### config.mk
export PLATFORM = asap7
export DESIGN_NAME = mdll_sel_sequencer
export DESIGN_NICKNAME = d
export VERILOG_FILES = /design/src/rtl/mdll_sel_sequencer.sv
export SDC_FILE = /design/constraint.sdc
export NUM_CORES = 1
export LEC_CHECK = 0
export BUFFER_PORTS_ARGS = -buffer_cell BUFx2_ASAP7_75t_R
export CORE_ASPECT_RATIO = 1.4
export CORE_UTILIZATION = 55
export CORNER = BC
export DETAILED_ROUTE_END_ITERATION = 6
export PLACE_DENSITY_LB_ADDON = 0.12
export SLEW_MARGIN = 20
export SYNTH_ARGS = -nofsm -noshare
export SYNTH_HDL_FRONTEND = slang
export SYNTH_SLANG_ARGS = --single-unit
### constraint.sdc
# times in ps, capacitances in fF
create_clock -name clk -period 720 [get_ports clk]
set_clock_uncertainty 20 [all_clocks]
set_input_delay 36 -clock clk [delete_from_list [all_inputs] [get_ports clk]]
set_output_delay 36 -clock clk [all_outputs]
set_load 1 [all_outputs]
### src/rtl/mdll_sel_sequencer.sv
// Select sequencer for the multiplying-DLL ring mux. It counts output-clock slots in
// N-periods and M-groups, holds the ring for the reference on the last slot, then injects.
module mdll_sel_sequencer #(
    parameter int N_W     = 4,
    parameter int M_W     = 2,
    parameter int TMO_W   = 8,
    parameter int TMO_CYC = 200
) (
    input  logic           clk,
    input  logic           rst_n,
    input  logic           enable,
    input  logic           ref_edge,
    input  logic [N_W-1:0] n_cfg,
    input  logic [M_W-1:0] m_cfg,
    input  logic           clr_flags,
    output logic [1:0]     sel,
    output logic           div_n,
    output logic           div_m,
    output logic           inject,
    output logic           ref_miss,
    output logic           ref_early,
    output logic [N_W-1:0] n_count,
    output logic [M_W-1:0] m_count
);

    typedef enum logic [1:0] {S_IDLE, S_ARM, S_INJECT, S_RUN} state_t;

    localparam logic [1:0]       SEL_INJ  = 2'b00;
    localparam logic [1:0]       SEL_FB   = 2'b01;
    localparam logic [1:0]       SEL_HOLD = 2'b10;
    localparam logic [TMO_W-1:0] TMO_LAST = TMO_W'(TMO_CYC - 1);

    function automatic logic [N_W-1:0] floor_n(input logic [N_W-1:0] v);
        return (v == '0) ? N_W'(1) : v;
    endfunction

    function automatic logic [M_W-1:0] floor_m(input logic [M_W-1:0] v);
        return (v == '0) ? M_W'(1) : v;
    endfunction

    state_t           state;
    logic [N_W-1:0]   ne, n_eff, n_last, n_inc;
    logic [M_W-1:0]   me, m_eff, m_last, m_inc;
    logic [TMO_W-1:0] tmo_cnt;
    logic             n_wrap, next_is_last;

    // Shadows follow cfg only in IDLE and during INJECT; otherwise the group runs on the latched values.
    always_comb begin
        n_eff        = ne;
        m_eff        = me;
        if (state == S_IDLE || state == S_INJECT) begin
            n_eff = floor_n(n_cfg);
            m_eff = floor_m(m_cfg);
        end
        n_last       = n_eff - 1'b1;
        m_last       = m_eff - 1'b1;
        n_wrap       = (n_count == n_last);
        n_inc        = n_wrap ? '0 : n_count + 1'b1;
        m_inc        = m_count;
        if (n_wrap)
            m_inc = (m_count == m_last) ? '0 : m_count + 1'b1;
        next_is_last = (n_inc == n_last) && (m_inc == m_last);
    end

    always_ff @(posedge clk) begin
        if (!rst_n) begin
            state     <= S_IDLE;
            sel       <= SEL_FB;
            div_n     <= 1'b0;
            div_m     <= 1'b0;
            inject    <= 1'b0;
            ref_miss  <= 1'b0;
            ref_early <= 1'b0;
            n_count   <= '0;
            m_count   <= '0;
            tmo_cnt   <= '0;
            ne        <= floor_n(n_cfg);
            me        <= floor_m(m_cfg);
        end else begin
            ne     <= n_eff;
            me     <= m_eff;
            sel    <= SEL_FB;
            div_n  <= 1'b0;
            div_m  <= 1'b0;
            inject <= 1'b0;

            // Clear first so that a coincident set event overrides it.
            if (clr_flags) begin
                ref_miss  <= 1'b0;
                ref_early <= 1'b0;
            end
            if (ref_edge && (state == S_RUN || state == S_INJECT))
                ref_early <= 1'b1;

            if (!enable) begin
                state   <= S_IDLE;
                n_count <= '0;
                m_count <= '0;
                tmo_cnt <= '0;
            end else begin
                case (state)
                    S_IDLE: begin
                        state   <= S_ARM;
                        sel     <= SEL_HOLD;
                        div_n   <= 1'b1;
                        div_m   <= 1'b1;
                        n_count <= n_last;
                        m_count <= m_last;
                        tmo_cnt <= '0;
                    end
                    S_INJECT, S_RUN: begin
                        if (next_is_last) begin
                            state   <= S_ARM;
                            sel     <= SEL_HOLD;
                            div_n   <= 1'b1;
                            div_m   <= 1'b1;
                            n_count <= n_last;
                            m_count <= m_last;
                            tmo_cnt <= '0;
                        end else begin
                            state   <= S_RUN;
                            n_count <= n_inc;
                            m_count <= m_inc;
                            div_n   <= (n_inc == n_last);
                        end
                    end
                    S_ARM: begin
                        if (ref_edge) begin
                            state   <= S_INJECT;
                            sel     <= SEL_INJ;
                            inject  <= 1'b1;
                            n_count <= '0;
                            m_count <= '0;
                        end else if (tmo_cnt == TMO_LAST) begin
                            // No reference: free-run from slot 0 on the feedback path.
                            state    <= S_RUN;
                            ref_miss <= 1'b1;
                            n_count  <= '0;
                            m_count  <= '0;
                            div_n    <= (n_last == '0);
                            div_m    <= (n_last == '0) && (m_last == '0);
                        end else begin
                            sel     <= SEL_HOLD;
                            tmo_cnt <= tmo_cnt + 1'b1;
                        end
                    end
                    default: state <= S_IDLE;
                endcase
            end
        end
    end

endmodule

## Word level (Yosys, flattened, before mapping)

Index checks and enable logic that the tools add are counted.

- Equality and inequality tests: 12
- $add $sub $neg: 5
- Reduce and logical (&&, ||, !) cells: 15
- Mux-type cells: 45

Operator list:

| kind | count |
|---|---|
| two-way mux 2 bit | 14 |
| two-way mux 4 bit | 7 |
| two-way mux 8 bit | 3 |
| case mux 8 bit (3 select lines) | 1 |
| case mux 2 bit (3 select lines) | 3 |
| two-way mux 1 bit | 14 |
| case mux 4 bit (3 select lines) | 1 |
| adder 8 x 1 -> 8 bit, second input constant | 1 |
| == test 4 bit | 2 |
| == test 8 bit, second input constant | 1 |
| zero test 4 bit | 2 |
| zero test 2 bit | 3 |
| != test 2 bit, second input constant | 3 |
| case mux 1 bit (3 select lines) | 2 |
| AND reduction 3 bit | 2 |
| adder 4 x 1 -> 4 bit, second input constant | 1 |
| == test 2 bit | 2 |
| == test 2 bit, second input constant | 2 |
| subtractor 4 x 1 -> 4 bit, second input constant | 1 |
| logical AND 1 bit | 3 |
| != test 3 bit, second input constant | 1 |
| adder 2 x 1 -> 2 bit, second input constant | 1 |
| == test 2 x 1 -> 1 bit, second input constant | 1 |
| logical OR 1 bit | 2 |
| 4 further kinds | 4 |

- Logic and storage cells: 89
- Output and inout bits: 13
- Register bits after elaboration: 29

## Depth between registers and ports, before layout

Gate-level depths: netlist of the first run.

- Word-level depth: 11
- Gate-level depth with buffers: 11

## Worst setup path before layout of the first run

No wires, ideal clock.

- Kind: register to register
- Start: register state[0]
- End: register tmo_cnt[1]
- Setup slack: 403.2 ps
- Data required time: 690.2 ps
- Period minus slack after synthesis: 316.8 ps
- Buffers on the path: 2
- Arrival: 287.0 ps
- Stages on the path, launching flop included: 12
- Setup time: 9.8 ps
- Cells stage by stage: DFFHQNx1 -> BUFx6f -> INVx4 -> BUFx4f -> AO21x1 -> XOR2x2 -> XNOR2x2 -> OR3x2 -> AOI211x1 -> AND4x1 -> AOI211x1 -> AO221x1

- Word-level cells in the longest chain between the ends: 11
- Elaborated cells on any way between the ends: 23
- Classes of those cells: add/sub: 2; eq/ne: 10; mux: 6; reduce/logical: 5

Ends and longest elaborated chain:

| what | line | RTL |
|---|---|---|
| start, declared | 41 | `state_t state;` |
| start signal, assigned | 67 | `state <= S_IDLE;` |
| start signal, assigned | 96 | `state <= S_IDLE;` |
| start signal, assigned | 103 | `state <= S_ARM;` |
| parallel branches: the longest is 11 deep, another holds subtractor 4 x 1 -> 4 bit | n/a |  |
| end signal, assigned | 144 | `tmo_cnt <= tmo_cnt + 1'b1;` |
| end, declared | 44 | `logic [TMO_W-1:0] tmo_cnt;` |

Parallel ways; which one is timed is not known.
A chain may end at the register's enable or synchronous reset.

## Final worst setup path of the first run

- Start: register state[0]
- End: register tmo_cnt[4]

Same word-level chain as after synthesis.

==> impl_metrics.toml, run 1 <==
[cells_and_area]
layout-area-overhead-vs-synth_pct = 14.4
fin_area_um2 = 34.3
nNetsFinal = 293
drive_above_1_share = 0.314
antenna_cells = 0

[critical_path]
rrSetupSlack_ps = 368
max_stage_delay_ps = 61
endpoint_kind = "flop"
critPathArrivalTime_ps = 369
cp_cell_sequence = "INVx4, NAND2x1, AO22x2, XNOR2x1, XNOR2x2, AND3x4, AOI21x1, AND4x1, AOI211x1, AO221x1"
critPathMaxFanout = 16
critPathRequiredTime_ps = 737
crit_type = "reg2reg"
critical_path_buf_inv_count = 1
critPathSlowestCell = "DFFHQNx1"
crit_family = "compound AO/OA/AOI/OAI gates"
startpoint_type = "flop"

[synth]
yosysUniqueCellTypes = 36
synth_comb_area_leader = "simple AND/OR/NAND/NOR gates"
ys_seq_area_frac = 0.282
synth_cells = 252
synth_fa_ha_area_frac = 0
postSynthAreaPerCell_um2 = 0.119
synth_compound_area_frac = 0.282
synth_simple_gate_area_frac = 0.304
synth-xor-area-share = 0.0598
synth_seq_cells = 29
yosysWarnings = 1
synth_area_um2 = 30.0
synth_fp_nets = 263

[cts]
cts_buffer_depth = 2
clk_latency_ps = 37
postCtsSetupRepairBufs = 0
hold_buffers = 8
root_buffer = "BUFx2"
clk_pin_slew_ps = 22
h-tree-depth = 2
cts_tree = "done"
cts_resized = 0
cts.sinks = 29
cts_buffers = 5

[pwr]
netSwitchingPower_uw = 49.8
p_int_uw = 116
pwr-share-clk = 0.316
swShare = 0.301
seqPwrFrac = 0.401
leakage_uw = 0.0214
power_uw = 166
power_frac_comb = 0.283
power.density_cell_area_nw_per_um2 = 4830
peakVddDrop_uv = 920

[grt]
grt_max_degree = 17
grt_pass1_wl_um = 953
gr-usage-all-layers = 0.0859
first_global_vias = 2131
grt-ovfl-total = 0

[floorplan]
design.core.area_um2 = 53.7
initial_utilization = 0.559
rows = 32
die_y_um = 10.7
num_io_pins = 24
dieWidth_um = 8.24
dieArea_um2 = 88.5

[timing]
fin_crit_sh = 0.489
setup_viol = 0
fin_crit_ps = 352
hold_violations = 0
relSlewSlack = 0.784
rsz0062_at_grt = "false"
tns_ps = 0
finalMaxSlewViolations = 0
max_clock_freq_ghz = 2.84
tightest_slew_ps = 69.1

[detailed_routing]
num_vias = 2357
post_drt_wl_per_cell_um = 1.72
dr.pass1.iters = 4
via_per_inst = 6.79
drtIter0Drc = 72
drtAntennaViolNets = 0
finalWirelength_um = 597
drc = 0

[job]
maxCapViolCount = 0

[min_path]
hold_class = "in2reg"

[placement]
dp_hpwl_um = 465
gp_congestion = 0.555
port_buffers = 23
post_dp_cell_area_um2 = 32.8

[run_status]
status = "finished, final reports clean"
[registers in the layout (all words and copies together) (netlist names)]
register / count
n_count: 4
tmo_cnt: 8
state: 2
ref_miss: 1
sel: 2
div_m: 1
div_n: 1
ref_early: 1
m_count: 2
ne: 4
inject: 1
me: 2
[per-layer routing]
layer  share of wire  GRT usage  vias up  wire [um]
M1                 -          -      957          -
M2              0.34      0.162     1271        201
M3              0.56      0.203      112        337
M4             0.070     0.0208       17         42
M5             0.025     0.0257        0         15
M6                 0          0        0          0
M7                 0          0        -          0
[power groups by stage]
stage	logic, uW	clock network [uW]	registers, uW
6_report	46.9	52.3	66.5
3_3_place_gp	45.6	0	68.9
5_1_grt	48.6	54.1	66.7
4_1_cts	46.7	52.5	66.5
3_5_place_dp	45.7	0	68.8
2_1_floorplan	40.7	0	67.7
[final timing paths]
path / start / endpoint / cells past startpoint
setup / recovery: state[0]$_SDFFE_PN0P_ / tmo_cnt[4]$_SDFFE_PN0P_ / 10
hold / removal: ref_edge / inject$_SDFF_PN0_ / 3
setup reg to reg: state[0]$_SDFFE_PN0P_ / tmo_cnt[4]$_SDFFE_PN0P_ / 10
hold reg to reg: ne[3]$_DFF_P_ / ne[3]$_DFF_P_ / 3
[cell type report]
type | count | area [um2]
inverter | 33 | 1.49
tap | 64 | 1.87
fill | 319 | 19.3
clock buffer | 8 | 0.904
timing repair buffer | 31 | 2.26
multi-input combinational | 182 | 19.4
sequential | 29 | 8.46
[cells by family (layout without fill, tap and decap cells)]
family / after synthesis / count (layout)
buffers and inverters: 41 / 72
xor gates and xnor gates: 11 / 11
AOI/OAI and AO/OA: 74 / 74
and+or+nand+nor: 97 / 97
DFF: 29 / 29
[placed cells by master, fill, tap and decap left out, types with 2 or more instances in the layout]
cell type and n:
AND2x2 21, AND3x1 23, AND4x1 7, AO21x1 23
AO221x1 6, AO22x1 2, AO32x1 8, AOI211x1 3
AOI21x1 9, BUFx12 2, BUFx2 37, DFFHQNx1 29
INVx1 32, NAND2x1 12, NAND3x1 2, NOR2x1 8
OA211x2 2, OA21x2 8, OAI21x1 7, OAI22x1 2
OR2x2 4, OR3x1 7, OR4x1 9, XNOR2x1 2
XNOR2x2 7, XOR2x2 2
[cell usage after synthesis]
| cell | number | area (um2) |
|---|---|---|
| XNOR2x2 | 7 | 1.12 |
| NAND2x1 | 12 | 1.05 |
| OAI22x1 | 2 | 0.292 |
| OR2x2 | 4 | 0.350 |
| AND5x1 | 1 | 0.117 |
| AND2x2 | 21 | 1.84 |
| OR3x1 | 7 | 0.612 |
| AOI22x1 | 1 | 0.146 |
| OA22x2 | 1 | 0.146 |
| XOR2x2 | 2 | 0.321 |
| AO221x1 | 6 | 0.875 |
| INVx1 | 32 | 1.40 |
| AO32x1 | 8 | 0.933 |
| AOI221x1 | 1 | 0.204 |
| DFFHQNx1 | 29 | 8.46 |
| OA211x2 | 2 | 0.233 |
| AO21x1 | 23 | 2.01 |
| BUFx6f | 1 | 0.146 |
| OAI21x1 | 7 | 0.816 |
| AO22x2 | 1 | 0.146 |
| OA21x2 | 8 | 0.816 |
| OR2x6 | 1 | 0.175 |
| AOI21x1 | 9 | 1.05 |
| AND4x1 | 7 | 0.714 |
| AND3x4 | 1 | 0.204 |
| BUFx4f | 1 | 0.117 |
| AO22x1 | 2 | 0.262 |
| BUFx2 | 6 | 0.437 |
| INVx4 | 1 | 0.0875 |
| NAND3x1 | 2 | 0.321 |
| XNOR2x1 | 2 | 0.350 |
| OR4x1 | 9 | 0.919 |
| AOI211x1 | 3 | 0.525 |
| OR3x2 | 1 | 0.102 |
| AND3x1 | 23 | 2.01 |
| NOR2x1 | 8 | 0.700 |
[worst register-to-register path: cells and delay by family, from the launching register on]
kind	cells	stage delay [ps]
AOI/OAI and AO/OA	4	106
xor gates and xnor gates	2	58
buffers and inverters	1	24
DFF	1	61
and+or+nand+nor	3	83
[through the flow]
step                instances  setup slack [ps]   util  hold slack [ps]
global placement          331               370  0.612             25.0
detailed placement        331               363  0.612             25.6
finish                    347               368  0.640             4.98
global route              347               354  0.640             4.30
floorplan                 252               403      -             11.9
CTS                       347               369  0.640             4.52
Note: power is estimated with default switching activity, not from simulation.
==> run 2: changes to the inputs <==
- CORE_UTILIZATION: 55 -> 53
- clock period: 720 -> 280 ps (I/O delays scaled with it)
==> run 2 against run 1 <==
  * The flow now finishes with violations (setup timing)
  * Critical path type unchanged
  * Setup slack got worse by 390 ps
  * Core utilization increased by 9.0 points
  * Sequential share of layout area decreased by 3.4 points
  * Non-clock buffer count increased by 62
  * Critical endpoint is now tmo_cnt[2]$_SDFFE_PN0P_
==> impl_metrics.toml, run 2 (synthesis gave the netlist of run 1 again) <==
[cells_and_area]
final_cell_mix = "54 x BUFx2, 43 x BUFx3, 32 x INVx1"
drive_above_1_share = 0.443
final_common_cell = "BUFx2"
fin_area_um2 = 39.8
fill_cells = 315
largest_reg_flops = 8
top_regs = "tmo_cnt: 8 flops, n_count: 4 flops, ne: 4 flops"
nNetsFinal = 355
fin_util = 0.730
antenna_cells = 0
layout-area-overhead-vs-synth_pct = 32.8
regMostFlops = "tmo_cnt"

[placement]
dp_hpwl_um = 519
post_dp_cell_area_um2 = 36.8
place_ws_ps = -37.0
port_buffers = 23
gp_congestion = 0.561

[critical_path]
critical_path_buf_inv_count = 2
r2r-start = "state[0]$_SDFFE_PN0P_"
max_stage_delay_ps = 56
critPathArrivalTime_ps = 323
critical_path_depth = 11
reg2regPathDepth = 11
endpoint_kind = "flop"
critPathRequiredTime_ps = 297
critPathSlowestCell = "DFFHQNx2"
crit_family = "simple AND/OR/NAND/NOR gates"
startpoint_type = "flop"
crit_type = "reg2reg"
critPathMaxFanout = 10
rrSetupSlack_ps = -26
cp_cell_sequence = "INVx6, OR2x6, AO22x2, XNOR2x1, XNOR2x1, OR3x2, AOI211x1, AND4x1, AOI211x1, BUFx6f, AO221x1"
reg2reg_to = "tmo_cnt[2]$_SDFFE_PN0P_"

[detailed_routing]
drc = 0
via_per_inst = 6.19
m4_length_um = 44
dr.pass1.iters = 6
wl_m3_um = 397
wl_m2_um = 210
drtAntennaViolNets = 0
finalWirelength_um = 665
post_drt_wl_per_cell_um = 1.63
num_vias = 2530
drtIter0Drc = 50

[grt]
gr-usage-all-layers = 0.0939
grt_pass1_wl_um = 1090
grt-ovfl-total = 0
grt_max_degree = 13
first_global_vias = 2476

[pwr]
peakVddDrop_uv = 3510
power.density_cell_area_nw_per_um2 = 11600
power_uw = 463
leakage_uw = 0.0267

[cts]
clk_latency_ps = 37
h-tree-depth = 2
cts_tree = "done"
root_buffer = "BUFx2"
clk_pin_slew_ps = 23
cts.sinks = 29
cts_buffers = 5
cts_buffer_depth = 2

[timing]
hold_violations = 0
relSlewSlack = 0.842
rsz0062_at_grt = "true"
setup_viol = 15
fin_crit_sh = 1.09
fin_crit_ps = 306
finalMaxSlewViolations = 0
tns_ps = -277
max_clock_freq_ghz = 3.27
tightest_slew_ps = 50.6
finalWorstSetupSlack_ps = -26.2

[min_path]
hold_class = "in2reg"
hold_path_depth = 4
hold_start = "enable"
min_to = "n_count[0]$_SDFFE_PN0P_"

[floorplan]
initial_utilization = 0.550
rows = 32
design.core.area_um2 = 54.6
dieWidth_um = 8.36
die_y_um = 10.9
dieArea_um2 = 91.1
num_io_pins = 24

[run_status]
status = "finished with violations"
violations = "setup timing"

[job]
maxCapViolCount = 0
-- run 2: power breakdown --
part / total [uW] / leakage [uW] / internal [uW] / switching, uW
registers: 170 / 0.00468 / 163 / 7.05
logic: 158 / 0.0213 / 86.2 / 71.7
clock network: 135 / 0.000718 / 76.5 / 58.7
-- run 2: final cells by class --
class                           count  area, um2  share of cell area
Clock buffer                        8      0.904              0.0227
Tap cell                           64       1.87              0.0468
Sequential cell                    29       8.47               0.213
Inverter                           33       1.52              0.0381
Timing Repair Buffer               93       7.55               0.190
Multi-Input combinational cell    182       19.5               0.490
-- run 2: layer usage --
layer	up-vias	global-route usage	share of wire
M5	0	0.0202	0.020
M2	1333	0.169	0.32
M4	16	0.0228	0.066
M6	0	0	0
M7	-	0	0
M3	101	0.233	0.60
M1	1080	-	-
-- run 2: worst max path at each step --
stage | startpoint | endpoint | slack (ps)
after floorplan | state[0]$_SDFFE_PN0P_ | tmo_cnt[1]$_SDFFE_PN0P_ | -30
after global placement | state[0]$_SDFFE_PN0P_ | tmo_cnt[5]$_SDFFE_PN0P_ | -32
after detailed placement | state[0]$_SDFFE_PN0P_ | tmo_cnt[3]$_SDFFE_PN0P_ | -37
after CTS | state[0]$_SDFFE_PN0P_ | tmo_cnt[2]$_SDFFE_PN0P_ | -26
after global routing | state[0]$_SDFFE_PN0P_ | tmo_cnt[2]$_SDFFE_PN0P_ | -35
final | state[0]$_SDFFE_PN0P_ | tmo_cnt[2]$_SDFFE_PN0P_ | -26
-- run 2: stage by stage --
step,hold slack (ps),instances
2_1_floorplan,-10.1,252
3_3_place_gp,9.27,374
3_5_place_dp,8.91,374
4_1_cts,5.49,408
5_1_grt,6.03,409
6_report,6.36,409
-- run 2: worst register-to-register path: cells and delay by family (launching register included) --
kind                   cells  stage delay (ps)
AND/OR/NAND/NOR            3               81
AO/OA/AOI/OAI              4               75
flip-flops                 1               56
XOR/XNOR                   2               43
buffers and inverters      2               32
-- run 2: timing repair --
item	CTS	global route
pin swaps	1	3
endpoints found under the setup margin	16	15
setup buffers	1	1
endpoints found under the hold margin	21	0
hold buffers	25	0
resized for setup	3	1
==> run 3: changes to the inputs <==
- ABC_CLOCK_PERIOD_IN_PS: default -> 280
- PLACE_DENSITY: default -> 0.81
- PLACE_DENSITY_LB_ADDON: 0.12 -> default
- SETUP_SLACK_MARGIN: default -> 40.0
==> run 3 against run 2 <==
  * The flow still finishes with violations (setup timing)
  * Combinational power is 3% higher
  * Critical path depth stayed put
  * Sequential power hardly changed
  * Sequential cell count stayed put
  * Clock power hardly changed
  * Setup slack worse by 1.6 ps
  * Global-route usage is 0.24 points higher
  * First-iteration DRC count is 58% higher
  * Via count is 4.3% higher
  * Critical path type unchanged
  * Critical endpoint is now tmo_cnt[4]$_SDFFE_PN0P_
  * Largest power group unchanged
==> impl_metrics.toml, run 3 (synthesis gave the netlist of run 1 again) <==
[detailed_routing]
m4_length_um = 58
drc = 0
num_vias = 2638
wl_m3_um = 390
dr.pass1.iters = 4
finalWirelength_um = 681
via_per_inst = 6.39
drtAntennaViolNets = 0
drtIter0Drc = 79
post_drt_wl_per_cell_um = 1.65
wl_m2_um = 210

[cts]
cts.sinks = 29
cts_tree = "done"
root_buffer = "BUFx2"
clk_pin_slew_ps = 22
clk_latency_ps = 38
h-tree-depth = 2
cts_buffer_depth = 2
cts_buffers = 5

[grt]
grt-ovfl-total = 0
grt_max_degree = 13
gr-usage-all-layers = 0.0962
first_global_vias = 2528
grt_pass1_wl_um = 1110

[placement]
port_buffers = 23
place_ws_ps = -38.2
dp_hpwl_um = 518
gp_congestion = 0.574

[floorplan]
initial_utilization = 0.550
dieWidth_um = 8.36
die_y_um = 10.9
design.core.area_um2 = 54.6
num_io_pins = 24
dieArea_um2 = 91.1
rows = 32

[timing]
relSlewSlack = 0.858
finalMaxSlewViolations = 0
fin_crit_sh = 1.10
max_clock_freq_ghz = 3.25
setup_viol = 15
hold_violations = 0
rsz0062_at_grt = "true"
fin_crit_ps = 308
finalWorstSetupSlack_ps = -27.8
tightest_slew_ps = 45.4

[pwr]
leakage_uw = 0.0273
peakVddDrop_uv = 2450
power.density_cell_area_nw_per_um2 = 11600
power_uw = 467

[critical_path]
reg2reg_to = "tmo_cnt[4]$_SDFFE_PN0P_"
startpoint_type = "flop"
critPathArrivalTime_ps = 325
r2r-start = "state[0]$_SDFFE_PN0P_"
critPathRequiredTime_ps = 297
rrSetupSlack_ps = -28
crit_type = "reg2reg"
reg2regPathDepth = 11
endpoint_kind = "flop"
critPathMaxFanout = 11

[cells_and_area]
largest_reg_flops = 8
fill_cells = 258
nNetsFinal = 359
antenna_cells = 0
final_common_cell = "BUFx2"
drive_above_1_share = 0.453
top_regs = "tmo_cnt: 8 flops, n_count: 4 flops, ne: 4 flops"
regMostFlops = "tmo_cnt"
final_cell_mix = "53 x BUFx2, 47 x BUFx3, 32 x INVx1"
layout-area-overhead-vs-synth_pct = 34.4

[min_path]
hold_class = "in2reg"
hold_start = "enable"
hold_path_depth = 4
min_to = "sel[1]$_SDFF_PN0_"

[run_status]
violations = "setup timing"
status = "finished with violations"

[job]
maxCapViolCount = 0
## run 3: changes by cell type in the layout (fill, tap and decap cells not counted)
cell,change
BUFx3,+4
NOR2x1,-1
BUFx2,-1
NOR2x2,+1
BUFx6f,+1
## run 3: routing by layer
layer,vias to the layer above,track usage,part of all wire
M4,21,0.0275,0.085
M7,-,0,0
M2,1376,0.174,0.31
M1,1089,-,-
M6,0,0,0
M3,152,0.231,0.57
M5,0,0.0266,0.031
## run 3: worst max path at each step
stage | start | end | slack [ps] | depth (start not counted)
finish | state[0]$_SDFFE_PN0P_ | tmo_cnt[4]$_SDFFE_PN0P_ | -28 | 11
global route | state[0]$_SDFFE_PN0P_ | tmo_cnt[5]$_SDFFE_PN0P_ | -33 | 11
CTS | state[0]$_SDFFE_PN0P_ | tmo_cnt[4]$_SDFFE_PN0P_ | -26 | 11
detailed placement | state[0]$_SDFFE_PN0P_ | tmo_cnt[3]$_SDFFE_PN0P_ | -38 | 11
global placement | state[0]$_SDFFE_PN0P_ | tmo_cnt[5]$_SDFFE_PN0P_ | -32 | 11
floorplan | state[0]$_SDFFE_PN0P_ | tmo_cnt[1]$_SDFFE_PN0P_ | -29 | 11
## run 3: stage by stage
stage                util  instance area, um2  hold WS [ps]  std cells  setup TNS [ps]
floorplan               -                30.2         -10.1        252            -243
global placement    0.685                37.4          10.2        380            -343
detailed placement  0.685                37.4          9.76        380            -417
CTS                 0.737                40.2          4.42        413            -272
global route        0.739                40.3          4.11        413            -370
finish              0.739                40.3          4.87        413            -291
## run 3: what timing repair did
item / 4_1_cts / 5_1_grt
setup buffers: 1 / 0
gates resized for setup: 2 / 2
cloned: 0 / 0
endpoints found under the hold margin: 21 / 0
pin swaps: 1 / 1
endpoints found under the setup margin: 19 / 19
hold buffers: 24 / 0
## run 3: area by class of cell
class | count | area (um2) | share of cell area
multi-input combinational | 182 | 19.6 | 0.486
sequential | 29 | 8.47 | 0.210
timing repair buffer | 97 | 7.98 | 0.198
tap | 64 | 1.87 | 0.0463
inverter | 33 | 1.52 | 0.0376
clock buffer | 8 | 0.904 | 0.0224
## run 3: worst max-delay path: stages, from the launching register on
cell and delay [ps]:
DFFHQNx2 54, INVx6 13, OR2x6 23, AO22x2 22
XNOR2x1 22, XNOR2x1 20, OR3x2 29, AOI211x1 14
AND4x1 28, AOI211x1 17, BUFx6f 19, AO221x1 22
## run 3: power by group
group	total [uW]	leakage (uW)	internal (uW)	switching, uW
clock	134	0.000718	76.4	57.5
combinational	163	0.0219	89.3	74.2
sequential	169	0.00468	163	6.27
total	467	0.0273	329	138
